<file path="src/rtl/minmax_pkg.sv">
// Shared types and width helpers for the minmax_stream block.
// Latency: none (types and constant functions only).
// Backpressure: not applicable.
package minmax_pkg;

  typedef enum logic [1:0] {
    IDLE  = 2'd0,
    ACCUM = 2'd1,
    HOLD  = 2'd2
  } state_t;

  // Width of a sample counter that must hold the values 1..n.
  function automatic int cw_of(input int n);
    return $clog2(n + 1);
  endfunction

  // Width of a 0-based position within a frame of up to n samples.
  function automatic int iw_of(input int n);
    return (n < 2) ? 1 : $clog2(n);
  endfunction

endpackage

</file>
<file path="src/rtl/minmax_stream_if.sv">
// Sample-in / result-out bundle for minmax_stream; index fields exist only with MINMAX_IDX_EN.
// Latency: none (wiring only).
// Backpressure: in_valid/in_ready on the sample side, out_valid/out_ready on the result side.
interface minmax_stream_if
  import minmax_pkg::*;
#(
  parameter int W = 20,
  parameter int N = 16
);
  localparam int CW = cw_of(N);
  localparam int IW = iw_of(N);

  logic          in_valid;
  logic          in_ready;
  logic [W-1:0]  in_data;
  logic          in_last;
  logic          out_valid;
  logic          out_ready;
  logic [W-1:0]  out_max;
  logic [W-1:0]  out_min;
  logic [CW-1:0] out_count;
`ifdef MINMAX_IDX_EN
  logic [IW-1:0] out_max_idx;
  logic [IW-1:0] out_min_idx;
`endif

  // Producer of samples and consumer of results.
  modport master (
    output in_valid, in_data, in_last, out_ready,
    input  in_ready, out_valid, out_max, out_min, out_count
`ifdef MINMAX_IDX_EN
    , input out_max_idx, out_min_idx
`endif
  );

  // The min/max tracker itself.
  modport slave (
    input  in_valid, in_data, in_last, out_ready,
    output in_ready, out_valid, out_max, out_min, out_count
`ifdef MINMAX_IDX_EN
    , output out_max_idx, out_min_idx
`endif
  );

endinterface

</file>
<file path="src/rtl/minmax_cmp.sv">
// Combinational magnitude comparator, signed or unsigned by parameter.
// Latency: combinational.
// Backpressure: not applicable.
module minmax_cmp #(
  parameter int W      = 20,
  parameter int SIGNED = 0
) (
  input  logic [W-1:0] a,
  input  logic [W-1:0] b,
  output logic         a_gt_b,
  output logic         a_lt_b
);

  generate
    if (SIGNED != 0) begin : g_signed
      assign a_gt_b = $signed(a) > $signed(b);
      assign a_lt_b = $signed(a) < $signed(b);
    end else begin : g_unsigned
      assign a_gt_b = a > b;
      assign a_lt_b = a < b;
    end
  endgenerate

endmodule

</file>
<file path="src/rtl/minmax_stream.sv">
// Streaming frame min/max tracker; optional extreme positions under MINMAX_IDX_EN.
// Latency: result valid the cycle after the last sample is accepted; one sample/cycle within a frame.
// Backpressure: in_ready drops while a result is held; result held stable until out_ready.
module minmax_stream
  import minmax_pkg::*;
#(
  parameter int W      = 20,
  parameter int N      = 16,
  parameter int SIGNED = 0
) (
  input  logic            clk,
  input  logic            rst_n,
  minmax_stream_if.slave  bus
);

  localparam int CW = cw_of(N);
  localparam int IW = iw_of(N);

  state_t        state;
  logic          in_ready_r;
  logic          out_valid_r;
  logic [W-1:0]  max_r;
  logic [W-1:0]  min_r;
  logic [CW-1:0] cnt_r;
  logic          gt_max;
  logic          lt_min;
  logic          unused_cmp;
  logic          max_lt_unused;
  logic          min_gt_unused;
  logic          frame_full;

`ifdef MINMAX_IDX_EN
  logic [IW-1:0] max_idx_r;
  logic [IW-1:0] min_idx_r;
  logic [IW-1:0] pos;

  // In ACCUM the running count equals the position of the incoming sample.
  assign pos = cnt_r[IW-1:0];
  assign bus.out_max_idx = max_idx_r;
  assign bus.out_min_idx = min_idx_r;
`endif

  minmax_cmp #(.W(W), .SIGNED(SIGNED)) u_cmp_max (
    .a      (bus.in_data),
    .b      (max_r),
    .a_gt_b (gt_max),
    .a_lt_b (max_lt_unused)
  );

  minmax_cmp #(.W(W), .SIGNED(SIGNED)) u_cmp_min (
    .a      (bus.in_data),
    .b      (min_r),
    .a_gt_b (min_gt_unused),
    .a_lt_b (lt_min)
  );

  assign unused_cmp = max_lt_unused ^ min_gt_unused;

  // The incoming sample sits at position N-1, so it closes the frame regardless of in_last.
  assign frame_full = (cnt_r == CW'(N - 1));

  assign bus.in_ready  = in_ready_r;
  assign bus.out_valid = out_valid_r;
  assign bus.out_max   = max_r;
  assign bus.out_min   = min_r;
  assign bus.out_count = cnt_r;

  // Frame FSM: seed on the first sample, fold in later ones, hold the result until taken.
  always_ff @(posedge clk or negedge rst_n) begin
    if (!rst_n) begin
      state       <= IDLE;
      in_ready_r  <= 1'b1;
      out_valid_r <= 1'b0;
      max_r       <= '0;
      min_r       <= '0;
      cnt_r       <= '0;
`ifdef MINMAX_IDX_EN
      max_idx_r   <= '0;
      min_idx_r   <= '0;
`endif
    end else begin
      case (state)
        IDLE: begin
          if (bus.in_valid) begin
            max_r <= bus.in_data;
            min_r <= bus.in_data;
            cnt_r <= CW'(1);
`ifdef MINMAX_IDX_EN
            max_idx_r <= '0;
            min_idx_r <= '0;
`endif
            if (bus.in_last) begin
              state       <= HOLD;
              in_ready_r  <= 1'b0;
              out_valid_r <= 1'b1;
            end else begin
              state <= ACCUM;
            end
          end
        end
        ACCUM: begin
          if (bus.in_valid) begin
            // Strict comparisons: on a tie the earlier position is kept.
            if (gt_max) begin
              max_r <= bus.in_data;
`ifdef MINMAX_IDX_EN
              max_idx_r <= pos;
`endif
            end
            if (lt_min) begin
              min_r <= bus.in_data;
`ifdef MINMAX_IDX_EN
              min_idx_r <= pos;
`endif
            end
            cnt_r <= cnt_r + CW'(1);
            if (bus.in_last || frame_full) begin
              state       <= HOLD;
              in_ready_r  <= 1'b0;
              out_valid_r <= 1'b1;
            end
          end
        end
        HOLD: begin
          if (bus.out_ready) begin
            state       <= IDLE;
            in_ready_r  <= 1'b1;
            out_valid_r <= 1'b0;
          end
        end
        default: begin
          state       <= IDLE;
          in_ready_r  <= 1'b1;
          out_valid_r <= 1'b0;
        end
      endcase
    end
  end

endmodule

</file>
<file path="src/flat_wrapper.sv">
// flat-port wrapper written by rule: the top's interface ports become plain ports
module minmax_stream_flat import minmax_pkg::*;
#(
  parameter int W      = 20,
  parameter int N      = 16,
  parameter int SIGNED = 0
)
  (clk, rst_n, bus_in_valid, bus_in_data, bus_in_last, bus_out_ready, bus_in_ready, bus_out_valid, bus_out_max, bus_out_min, bus_out_count);
  minmax_stream_if #(.W(W), .N(N)) bus_i ();
  input  logic clk;
  input  logic rst_n;
  input wire logic [$bits(bus_i.in_valid)-1:0] bus_in_valid;
  input wire logic [$bits(bus_i.in_data)-1:0] bus_in_data;
  input wire logic [$bits(bus_i.in_last)-1:0] bus_in_last;
  input wire logic [$bits(bus_i.out_ready)-1:0] bus_out_ready;
  output wire logic [$bits(bus_i.in_ready)-1:0] bus_in_ready;
  output wire logic [$bits(bus_i.out_valid)-1:0] bus_out_valid;
  output wire logic [$bits(bus_i.out_max)-1:0] bus_out_max;
  output wire logic [$bits(bus_i.out_min)-1:0] bus_out_min;
  output wire logic [$bits(bus_i.out_count)-1:0] bus_out_count;
  assign bus_i.in_valid = bus_in_valid;
  assign bus_i.in_data = bus_in_data;
  assign bus_i.in_last = bus_in_last;
  assign bus_i.out_ready = bus_out_ready;
  assign bus_in_ready = bus_i.in_ready;
  assign bus_out_valid = bus_i.out_valid;
  assign bus_out_max = bus_i.out_max;
  assign bus_out_min = bus_i.out_min;
  assign bus_out_count = bus_i.out_count;
  minmax_stream #(.W(W), .N(N), .SIGNED(SIGNED)) u_core (.clk(clk), .rst_n(rst_n), .bus(bus_i));
endmodule
</file>
<file path="config.mk">
export PLATFORM = ihp-sg13g2
export DESIGN_NAME = minmax_stream_flat
export DESIGN_NICKNAME = d
export VERILOG_FILES = /design/src/rtl/minmax_pkg.sv /design/src/rtl/minmax_stream_if.sv /design/src/rtl/minmax_cmp.sv /design/src/rtl/minmax_stream.sv /design/src/flat_wrapper.sv
export SDC_FILE = /design/constraint.sdc
export NUM_CORES = 1
export LEC_CHECK = 0
export BUFFER_PORTS_ARGS = -buffer_cell sg13g2_buf_2
export CAP_MARGIN = 20
export CORE_ASPECT_RATIO = 0.5
export CORE_MARGIN = 20
export CORE_UTILIZATION = 55
export DETAILED_ROUTE_END_ITERATION = 8
export PLACE_DENSITY = 0.8
export RECOVER_POWER = 25
export SLEW_MARGIN = 5
export SYNTH_ARGS = -nofsm -noshare
export SYNTH_HDL_FRONTEND = slang
export SYNTH_HIERARCHICAL = 1
export SYNTH_SLANG_ARGS = --single-unit
</file>
<file path="constraint.sdc">
create_clock -name clk -period 2 [get_ports clk]
set_clock_uncertainty 0.2 [all_clocks]
set_input_delay 0.2 -clock clk [delete_from_list [all_inputs] [get_ports clk]]
set_output_delay 0.2 -clock clk [all_outputs]
set_load 0.05 [all_outputs]
</file>
After elaboration in Yosys (flattened, before gate mapping)
Cells that the tools add are included.
{"block": "classes", "n_addsub": 1, "order_cmp": 2, "eq_ne": 10, "n_mux": 28, "reduce_logical": 8}
{"operator": "$mux W20", "count": 5}
{"operator": "$pmux W20 S2", "count": 2}
{"operator": "$gt A20 B20 Y1", "count": 1}
{"operator": "$lt A20 B20 Y1", "count": 1}
{"operator": "$reduce_and A4 Y1", "count": 3}
{"operator": "$mux W1", "count": 10}
{"operator": "$mux W2", "count": 5}
{"operator": "$mux W5", "count": 2}
{"operator": "$pmux W5 S2", "count": 1}
{"operator": "$ne A2 B2 Y1 const B", "count": 4}
{"operator": "$ne A2 B1 Y1 const B", "count": 3}
{"operator": "$pmux W1 S3", "count": 2}
{"operator": "$pmux W2 S3", "count": 1}
{"operator": "$add A5 B1 Y5 const B", "count": 1}
{"operator": "$eq A5 B4 Y1 const B", "count": 1}
{"operator": "$reduce_and A5 Y1", "count": 1}
{"operator": "$reduce_and A3 Y1", "count": 1}
{"operator": "$eq A2 B1 Y1 const B", "count": 1}
{"operator": "$eq A2 B2 Y1 const B", "count": 1}
{"operator": "$logic_not A2 Y1", "count": 1}
{"operator": "$reduce_bool A2 Y1", "count": 1}
{"operator": "$logic_or A1 B1 Y1", "count": 1}
{"block": "word_totals", "ff_bits": 49, "input_bits": 25, "out_inout_bits": 47, "wordCells": 55}

Longest topological paths before layout
Gate-level depths: netlist (run 1).
{"block": "depth", "depth_word": 5, "mapped_depth": 10, "mapped_depth_nobuf": 9}

Hierarchy
Netlist (run 1), hierarchy kept.
{"module": "minmax_stream", "n_inst": 1, "cells_each": 136, "area_each_um2": 3681.4, "seq_area_each_um2": 2400.5}
{"module": "minmax_cmp", "n_inst": 2, "cells_each": 78, "area_each_um2": 776.5, "seq_area_each_um2": 0.0}

Worst setup path before layout (run 1)
Ideal clock, no wire load.
{"block": "synth_path", "kind": "register -> register", "start": "register u_core.min_r[6], in the netlist u_core/bus.out_min[6]", "end": "register u_core.min_r[19], in the netlist u_core/bus.out_min[19]", "setup_ns": 0.124, "arrival_time_ns": 1.502, "t_required_ns": 1.676, "slack_ns": 0.174, "path_stages_with_launch": 10, "n_path_buf": 1, "synth_period_minus_slack_ns": 1.826, "path_cell_list": "dfrbpq_1 > xnor2_1 > and4_1 > nand4_1 > a21oi_1 > o21ai_1 > and2_1 > o21ai_1 > buf_8 > mux2_1"}
{"block": "synth_via", "elab_chain_len": 3}
{"element": "start: declaration", "line": "minmax_stream.sv:23", "rtl": "logic [W-1:0] min_r;"}
{"element": "start signal: assignment", "line": "minmax_stream.sv:86", "rtl": "min_r <= bus.in_data;"}
{"element": "start signal: assignment", "line": "minmax_stream.sv:111", "rtl": "min_r <= bus.in_data;"}
{"element": "$lt A20 B20 Y1", "line": "minmax_cmp.sv:20", "rtl": "assign a_lt_b = a < b;"}
{"element": "named net u_core.lt_min", "line": "minmax_stream.sv:26", "rtl": "logic lt_min;"}
{"element": "$ne A2 B1 Y1 (no line)"}
{"element": "$reduce_and A4 Y1 (no line)"}
The timed path passes the listed nets, and every way through them passes these cells.
A chain may end at the register's enable or synchronous reset.

Worst setup path after layout (run 1)
{"block": "layout_path", "start": "input bus_in_data[3]", "end": "register u_core.max_r[1], in the netlist u_core/bus.out_max[1]"}
{"block": "layout_via", "elab_chain_len": 3}
{"element": "start: declaration", "line": "flat_wrapper.sv:13", "rtl": "input wire logic [$bits(bus_i.in_data)-1:0] bus_in_data;"}
{"element": "$gt A20 B20 Y1", "line": "minmax_cmp.sv:19", "rtl": "assign a_gt_b = a > b;"}
{"element": "named net u_core.gt_max", "line": "minmax_stream.sv:25", "rtl": "logic gt_max;"}
{"element": "$ne A2 B1 Y1 (no line)"}
{"element": "$reduce_and A4 Y1 (no line)"}
{"element": "end signal: assignment", "line": "minmax_stream.sv:85", "rtl": "max_r <= bus.in_data;"}
{"element": "end signal: assignment", "line": "minmax_stream.sv:105", "rtl": "max_r <= bus.in_data;"}
{"element": "end: declaration", "line": "minmax_stream.sv:22", "rtl": "logic [W-1:0] max_r;"}
The timed path passes the listed nets, and every way through them passes these cells.

==> results of run 1 <==
==> through the flow <==
stage          cells  setup WS [ns]  power (mW)  hold WS [ns]  utilization, %
3_5_place_dp     370         0.0326        3.91        0.0750            66.5
6_report         409         0.0705        4.30        0.0155            72.3
4_1_cts          402         0.0148        4.32       0.00174            71.4
5_1_grt          409       -0.00746        4.50      0.000395            72.3
3_3_place_gp     370         0.0678        3.87        0.0722            66.5
2_1_floorplan    286          0.232        3.41        0.0625               -
==> layout by cell type (no fill, tap or decap), drive strengths merged, types with 5 or more instances in the layout <==
cell / count
nor2b: 26
mux2: 40
inv: 30
buf: 103
and4: 7
nor2: 11
nand2: 8
nand2b: 23
nor4: 6
a21oi: 15
xnor2: 5
o21ai: 21
dlygate4sd3: 18
dfrbpq: 49
a21o: 8
nand3: 6
a221oi: 8
xor2: 11
==> state kept, by name, indices dropped and copies added, names as in the netlist <==
name	count
u_core/bus.out_max	20
u_core/bus.out_min	20
u_core/bus.out_count	5
u_core/state	2
u_core/bus.in_ready	1
u_core/bus.out_valid	1
==> routing by layer <==
layer   GRT usage [%]  vias up  wire, um  part of all wire [%]
Metal5              0        -         0                     0
Metal4         0.0233        0       187                   1.8
Metal3           11.0       43      4410                    43
Metal2           18.6     1140      5750                    56
Metal1              -     1288         -                     -
==> worst max path at each step <==
stage / startpoint / end / slack (ns) / cells past startpoint
3_5_place_dp: bus_in_data[6] / u_core/bus.out_max[10]$_DFFE_PN0P_ / 0.03 / 11
2_1_floorplan: u_core/bus.out_min[6]$_DFFE_PN0P_ / u_core/bus.out_min[19]$_DFFE_PN0P_ / 0.23 / 9
6_report: bus_in_data[3] / u_core/bus.out_max[1]$_DFFE_PN0P_ / 0.07 / 12
4_1_cts: bus_in_data[3] / u_core/bus.out_max[8]$_DFFE_PN0P_ / 0.01 / 12
5_1_grt: bus_in_data[3] / u_core/bus.out_max[1]$_DFFE_PN0P_ / -0.007 / 12
3_3_place_gp: bus_in_data[16] / u_core/bus.out_min[10]$_DFFE_PN0P_ / 0.07 / 10
==> report_power, final <==
group | internal, mW | total [mW] | switching [mW]
Sequential | 1.83 | 2.09 | 0.258
Combinational | 0.713 | 1.81 | 1.10
Clock | 0.176 | 0.393 | 0.217
==> layout make-up <==
class                           count  area (um2)  area share (%)
Clock inverter                      7        38.1           0.599
Inverter                           23         138            2.17
Multi-Input combinational cell    209        2510            39.5
Timing Repair Buffer              112        1140            17.9
Sequential cell                    49        2400            37.7
Clock buffer                        9         131            2.05
==> what timing repair did <==
item                                    CTS  global route
setup buffers                             0             5
resized for setup                         0             9
hold buffers                             16             2
endpoints found under the setup margin    0            29
endpoints found under the hold margin    25             3
==> metrics.cfg, run 1 <==
[worst_setup_path]
cpLargestDelayFamily = buffers and inverters
r2r_cells = 10
max_stage_delay_ns = 0.35
path_class = in2reg
worstPathArrival_ns = 1.84
cpMaxStageDelayCell = dlygate4sd3_1
worst-path-max-fanout = 6
worst-path-buf-inv = 4
startpoint_type = input pin
cp_cell_sequence = dlygate4sd3_1 > buf_4 > nor2b_1 > nor4_2 > nand4_1 > a21oi_1 > o21ai_1 > a22oi_1 > inv_1 > a21oi_2 > buf_2 > mux2_1
rr_startpoint = u_core/bus.out_max[6]$_DFFE_PN0P_
critPathRequiredTime_ns = 1.91
r2r_slack_ns = 0.16
end_kind = register
r2r_end = u_core/bus.out_max[1]$_DFFE_PN0P_

[sta]
drv_fanout = 0
min_period_over_period_pct = 96.5
slew_headroom_pct = 89.7
fin_crit_ns = 1.93
setup-tns-final_ns = 0
fmax_ghz = 0.518
tightest_slew_ns = 0.259
finalSetupViolCount = 0
finalHoldViolations = 0
slew_viol_final = 0

[routing]
via_per_inst = 6.04
ant_nets = 0
drtPass1Iterations = 4
drc_errors = 0
vias = 2471
wirelength_um = 10300
drtIter0Drc = 139
post_drt_wl_per_cell_um = 25.3

[place]
gp_congestion = 0.517
hpwlAfterDp_um = 7930
post_dp_cell_area_um2 = 5840
io_buffers = 71

[grt]
antenna_found_initial = 0
grt_pass1_vias = 2513
grt_start_max_net_pins = 9
overflow = 0
grt_usage_pct = 7.19
grt_pass1_wl_um = 16200

[status]
status = finished clean

[pwr]
p_per_area_nw_per_um2 = 675
power.leakage_nw = 196
vdd_drop_max_mv = 8.53

[hold_path]
holdCritPathClass = in2reg
hold_depth = 2
min_from = bus_in_data[16]
min_to = u_core/bus.out_max[16]$_DFFE_PN0P_

[synthesis]
synthCells = 286
synth_fp_nets = 311
yosys_warnings = 6
syn_area_um2 = 5170
postSynthAreaPerCell_um2 = 18.1

[layout]
syn_to_final_growth_pct = 23.1
layout.filler_cells = 401
drive_above_1_share_pct = 17.4
post-route-cell-area_um2 = 6360
finalNetCount = 429
diodes = 0

[clock_tree]
cts.reportedPaths.clkPinSlew_ns = 0.05
cts_max_path_buffers = 2
root_buffer = buf_4
cts_buffers = 9
tritoncts = done
clock_sinks = 49
cts_max_level = 3
clk_latency_ns = 0.23

[floorplanning]
io_pins = 72
num_tap_cells = 0
die_y_um = 109
core-area_um2 = 8790
die_area_um2 = 19200
fp-row-count = 17
die_x_um = 177
start_util_pct = 58.8

[flow_run]
maxCapViolations = 0

Power figures use the tool's default switching activity.
==> inputs of run 2 (changes only) <==
--- a/config.mk
+++ b/config.mk
@@ -11,7 +11,7 @@
 export CORE_MARGIN = 20
 export CORE_UTILIZATION = 55
 export DETAILED_ROUTE_END_ITERATION = 8
-export PLACE_DENSITY = 0.8
+export PLACE_DENSITY_LB_ADDON = 0.25
 export RECOVER_POWER = 25
 export SLEW_MARGIN = 5
 export SYNTH_ARGS = -nofsm -noshare
==> metrics.cfg, run 2 (synthesis gave the netlist of run 1 again) <==
[status]
status = finished clean

[grt]
grt_usage_pct = 7.31  ; +0.12 points
grt_pass1_wl_um = 16300  ; +1.0%
grt_pass1_vias = 2570  ; +2.3%
overflow = 0  ; unchanged
antenna_found_initial = 0  ; unchanged
grt_start_max_net_pins = 9  ; unchanged

[sta]
slew_headroom_pct = 90.2  ; +0.57 points
finalHoldViolations = 0  ; unchanged
tightest_slew_ns = 0.244  ; -0.0142 ns
min_period_over_period_pct = 95.6  ; -0.89 points
finalSetupViolCount = 0  ; unchanged
fin_crit_ns = 1.91  ; -0.0178 ns
holdWs_ns = 0.0138  ; -0.00165 ns
slew_viol_final = 0  ; unchanged
fmax_ghz = 0.523  ; +0.93%
setup-tns-final_ns = 0  ; unchanged
drv_fanout = 0  ; unchanged

[floorplanning]
core-area_um2 = 8790  ; unchanged
io_pins = 72  ; unchanged
die_x_um = 177  ; unchanged
num_tap_cells = 0  ; unchanged
fp-row-count = 17  ; unchanged
start_util_pct = 58.8  ; unchanged
die_area_um2 = 19200  ; unchanged
die_y_um = 109  ; unchanged

[layout]
final_common_cell = buf_2
diodes = 0  ; unchanged
drive_above_1_share_pct = 22.4  ; +5.1 points
syn_to_final_growth_pct = 23.2
final_cell_mix = buf_2, dfrbpq_1, mux2_1
finalNetCount = 430  ; +0.23%

[worst_setup_path]
path_class = reg2reg
startpoint_type = register
cp_cell_sequence = xor2_1 > nor4_1 > o21ai_1 > o21ai_1 > a221oi_1 > a22oi_1 > inv_1 > a21oi_2 > buf_4 > mux2_1
worst-path-max-fanout = 8  ; +2
r2r_slack_ns = 0.09  ; -0.07 ns
critPathRequiredTime_ns = 1.91  ; about the same
worstPathArrival_ns = 1.83  ; about the same
max_stage_delay_ns = 0.25  ; -0.10 ns
end_kind = register
cpMaxStageDelayCell = nor4_1
cpMostUsedCell = o21ai_1

[routing]
via_per_inst = 5.98  ; -0.97%
drc_errors = 0  ; unchanged
vias = 2453  ; -0.73%
drtIter0Drc = 138  ; -0.72%
ant_nets = 0  ; unchanged
wirelength_um = 10700  ; +3.1%
drtPass1Iterations = 4  ; unchanged
post_drt_wl_per_cell_um = 26.0  ; +2.9%

[clock_tree]
tritoncts = done
cts_max_path_buffers = 2  ; unchanged
clock_sinks = 49  ; unchanged
root_buffer = buf_4
cts_max_level = 3  ; unchanged
clk_latency_ns = 0.23  ; about the same
cts_buffers = 9  ; unchanged
cts.reportedPaths.clkPinSlew_ns = 0.05  ; about the same

[place]
io_buffers = 71  ; unchanged
gp_congestion = 0.522  ; +1.0%
hpwlAfterDp_um = 8210  ; +3.6%

[pwr]
vdd_drop_max_mv = 7.10  ; -17%
p_per_area_nw_per_um2 = 681  ; +0.79%
power.leakage_nw = 198  ; +0.67%

[hold_path]
holdCritPathClass = in2reg

[flow_run]
maxCapViolations = 0  ; unchanged

==> run 2: path summary, 6_finish.rpt <==
| check | cells past startpoint | startpoint | to |
|---|---|---|---|
| max reg2reg | 10 | u_core/bus.out_max[15]$_DFFE_PN0P_ | u_core/bus.out_max[13]$_DFFE_PN0P_ |
| min | 2 | bus_in_data[4] | u_core/bus.out_max[4]$_DFFE_PN0P_ |
| max in group asynchronous | 3 | rst_n | u_core/bus.out_valid$_DFFE_PN0P_ |
| max | 10 | u_core/bus.out_max[15]$_DFFE_PN0P_ | u_core/bus.out_max[13]$_DFFE_PN0P_ |
| min in group asynchronous | 1 | rst_n | u_core/bus.out_min[9]$_DFFE_PN0P_ |
| min reg2reg | 2 | u_core/bus.out_valid$_DFFE_PN0P_ | u_core/bus.out_valid$_DFFE_PN0P_ |
==> run 2: through the flow <==
| step | worst slack [ns] | instances | instance area (um2) | utilization (%) | power (mW) |
|---|---|---|---|---|---|
| 3_5_place_dp | -0.0588 | 371 | 5850 | 66.5 | 3.93 |
| 2_1_floorplan | 0.232 | 286 | 5170 | - | 3.41 |
| 5_1_grt | -0.00753 | 410 | 6370 | 72.4 | 4.54 |
| 3_3_place_gp | -0.0103 | 371 | 5850 | 66.5 | 3.88 |
| 4_1_cts | 0.000127 | 397 | 6190 | 70.4 | 4.34 |
| 6_report | 0.0883 | 410 | 6370 | 72.4 | 4.33 |
==> run 2: timing repair <==
action | 4_1_cts | 5_1_grt
gates cloned | 0 | 0
setup buffers | 0 | 4
pin swaps | 1 | 1
endpoints found under the hold margin | 16 | 10
hold buffers | 10 | 9
setup endpoints to repair | 9 | 16
gates resized for setup | 1 | 0
==> run 2: power by group <==
group          internal, mW  total [mW]  switching [mW]
sequential             1.83        2.10           0.267
combinational         0.735        1.84            1.11
clock                 0.176       0.394           0.217
==> run 2: critical path: cells and delay by family (launching register included) <==
kind / cells / cell delay, ns
and+or+nand+nor: 1 / 0.25
DFF: 1 / 0.23
buffers and inverters: 2 / 0.25
AOI/OAI and AO/OA: 5 / 0.57
muxes: 1 / 0.18
xor gates and xnor gates: 1 / 0.12
==> run 2: layer usage <==
layer	vias to the layer above	share of wire, %	wire length (um)	global-route usage (%)
Metal1	1289	-	-	-
Metal2	1119	55	5900	18.4
Metal3	45	43	4560	11.5
Metal4	0	1.9	199	0.163
Metal5	-	0	0	0
==> run 2: area by class of cell <==
type                       instances  area, um2
fill                             396       2420
multi-input combinational        209       2500
sequential                        49       2400
clock buffer                       9        131
clock inverter                     7       38.1
timing repair buffer             113       1160
inverter                          23        138
==> inputs of run 3 (changes only) <==
--- a/config.mk
+++ b/config.mk
@@ -11,6 +11,7 @@
 export CORE_MARGIN = 20
 export CORE_UTILIZATION = 55
 export DETAILED_ROUTE_END_ITERATION = 8
+export MAX_ROUTING_LAYER = Metal4
 export PLACE_DENSITY_LB_ADDON = 0.25
 export RECOVER_POWER = 25
 export SLEW_MARGIN = 5
==> metrics.cfg, run 3 (synthesis gave the netlist of run 1 again) <==
[status]
status = finished clean

[layout]
final_common_cell = buf_2
diodes = 0  ; unchanged
drive_above_1_share_pct = 22.7  ; +0.24 points
syn_to_final_growth_pct = 23.4
utilization_pct = 72.5  ; +0.12 points
final_cell_mix = buf_2, dfrbpq_1, mux2_1
finalNetCount = 430  ; unchanged

[sta]
slew_viol_final = 0  ; unchanged
holdWs_ns = 0.00882  ; -0.00502 ns
tightest_slew_ns = 0.248  ; +0.00371 ns
fin_crit_ns = 1.92  ; +0.00669 ns
worst_slack_ns = 0.0816  ; -0.00669 ns
finalHoldViolations = 0  ; unchanged
finalSetupViolCount = 0  ; unchanged
slew_headroom_pct = 90.1  ; -0.15 points
drv_fanout = 0  ; unchanged
fmax_ghz = 0.521  ; -0.35%
min_period_over_period_pct = 95.9  ; +0.33 points

[pwr]
pwr-share-clk_pct = 9.1  ; about the same
vdd_drop_max_mv = 7.11  ; about the same
intPower_mw = 2.74  ; about the same
combPwrFrac_pct = 42.6  ; about the same
p_sw_share_pct = 36.8  ; +0.045 points
seqPwrFrac_pct = 48.3  ; about the same
power.leakage_nw = 197  ; -0.35%
p_sw_mw = 1.60  ; +0.24%
p_per_area_nw_per_um2 = 680  ; about the same

[place]
place_ws_ns = -0.0588  ; unchanged
io_buffers = 71  ; unchanged
gp_congestion = 0.647  ; +24%
hpwlAfterDp_um = 8210  ; unchanged

[worst_setup_path]
rr_startpoint = u_core/bus.out_max[15]$_DFFE_PN0P_
cp-endpoint = u_core/bus.out_max[19]$_DFFE_PN0P_
r2r_cells = 10  ; unchanged
r2r_end = u_core/bus.out_max[19]$_DFFE_PN0P_
end_kind = register
cp_cell_sequence = xor2_1 > nor4_1 > o21ai_1 > o21ai_1 > a221oi_1 > a22oi_1 > inv_1 > a21oi_2 > buf_4 > mux2_1
startpoint_type = register
crit_start = u_core/bus.out_max[15]$_DFFE_PN0P_
critPathRequiredTime_ns = 1.92  ; about the same
r2r_slack_ns = 0.08  ; about the same
cpMaxStageDelayCell = nor4_1
cpMostUsedCell = o21ai_1
worstPathArrival_ns = 1.83  ; about the same
worst-path-max-fanout = 8  ; unchanged
path_class = reg2reg
max_stage_delay_ns = 0.25  ; about the same

[floorplanning]
die_x_um = 177  ; unchanged
die_y_um = 109  ; unchanged
die_area_um2 = 19200  ; unchanged
fp-row-count = 17  ; unchanged
num_tap_cells = 0  ; unchanged
core-area_um2 = 8790  ; unchanged
io_pins = 72  ; unchanged
start_util_pct = 58.8  ; unchanged

[clock_tree]
cts_max_path_buffers = 2  ; unchanged
root_buffer = buf_4
clock_sinks = 49  ; unchanged
cts_buffers = 9  ; unchanged
cts.reportedPaths.clkPinSlew_ns = 0.05  ; about the same
tritoncts = done
clk_latency_ns = 0.23  ; about the same
cts_max_level = 3  ; unchanged

[grt]
grt_start_max_net_pins = 9  ; unchanged
overflow = 0  ; unchanged
grt_usage_pct = 10.1  ; +2.8 points
grt_pass1_vias = 2580  ; +0.39%
antenna_found_initial = 0  ; unchanged
grt_pass1_wl_um = 16400  ; +0.27%

[routing]
vias = 2462  ; +0.37%
ant_nets = 0  ; unchanged
drtIter0Drc = 118  ; -14%
drtPass1Iterations = 4  ; unchanged
drc_errors = 0  ; unchanged
via_per_inst = 6.00  ; +0.37%
wirelength_um = 10600  ; -0.37%
post_drt_wl_per_cell_um = 25.9  ; -0.37%

[hold_path]
holdCritPathClass = in2reg
min_from = bus_in_data[4]

[flow_run]
maxCapViolations = 0  ; unchanged

run 3: changes by cell type in the layout (fill, tap and decap cells not counted):
| cell | delta |
|---|---|
| nor4_1 | -1 |
| nor4_2 | +1 |
run 3: per-layer routing:
layer,share of wire (%),wire length (um),track usage [%],up-vias
Metal1,-,-,-,1287
Metal2,55,5860,18.4,1124
Metal3,43,4550,11.4,51
Metal4,2.0,212,0.163,0
Metal5,0,0,-,-
run 3: worst min-delay path by stage:
stage | to | slack [ns] | depth (start not counted)
final | u_core/bus.out_max[4]$_DFFE_PN0P_ | 0.009 | 2
after global routing | u_core/bus.out_min[18]$_DFFE_PN0P_ | 0.002 | 2
after CTS | u_core/bus.out_min[9]$_DFFE_PN0P_ | 0.00003 | 2
after detailed placement | u_core/bus.out_valid$_DFFE_PN0P_ | 0.08 | 2
after global placement | u_core/bus.out_valid$_DFFE_PN0P_ | 0.07 | 2
after floorplan | u_core/bus.in_ready$_DFFE_PN1P_ | 0.06 | 2
run 3: area by class of cell:
| cell class | instances | area, um2 |
|---|---|---|
| clock buffer | 9 | 131 |
| clock inverter | 7 | 38.1 |
| fill | 396 | 2410 |
| inverter | 23 | 138 |
| multi-input combinational | 209 | 2510 |
| sequential | 49 | 2400 |
| timing repair buffer | 113 | 1160 |
run 3: through the flow:
stage / TNS (ns) / power [mW] / cell area (um2) / instances
4_1_cts: 0 / 4.34 / 6190 / 397
3_3_place_gp: -0.0985 / 3.88 / 5850 / 371
3_5_place_dp: -0.768 / 3.93 / 5850 / 371
6_report: 0 / 4.34 / 6380 / 410
5_1_grt: -0.00864 / 4.54 / 6380 / 410
2_1_floorplan: 0 / 3.41 / 5170 / 286
run 3: critical path: cells and delay by family (launching register included):
kind / cells / cell delay, ns
muxes: 1 / 0.18
DFF: 1 / 0.23
and+or+nand+nor: 1 / 0.25
buffers and inverters: 2 / 0.25
AOI/OAI and AO/OA: 5 / 0.57
xor gates and xnor gates: 1 / 0.12
run 3: repair_timing:
| action | 4_1_cts | 5_1_grt |
|---|---|---|
| pin swaps | 1 | 1 |
| setup buffers | 0 | 4 |
| endpoints found under the hold margin | 16 | 10 |
| gates resized for setup | 1 | 1 |
| hold buffers | 10 | 9 |
| setup endpoints to repair | 9 | 17 |
run 3: power by group through the flow:
stage          registers [mW]  logic, mW  clock network (mW)
2_1_floorplan            2.65      0.755                   0
3_3_place_gp             2.09       1.78                   0
3_5_place_dp             2.12       1.81                   0
4_1_cts                  2.10       1.83               0.405
5_1_grt                  2.14       1.96               0.437
6_report                 2.10       1.85               0.394
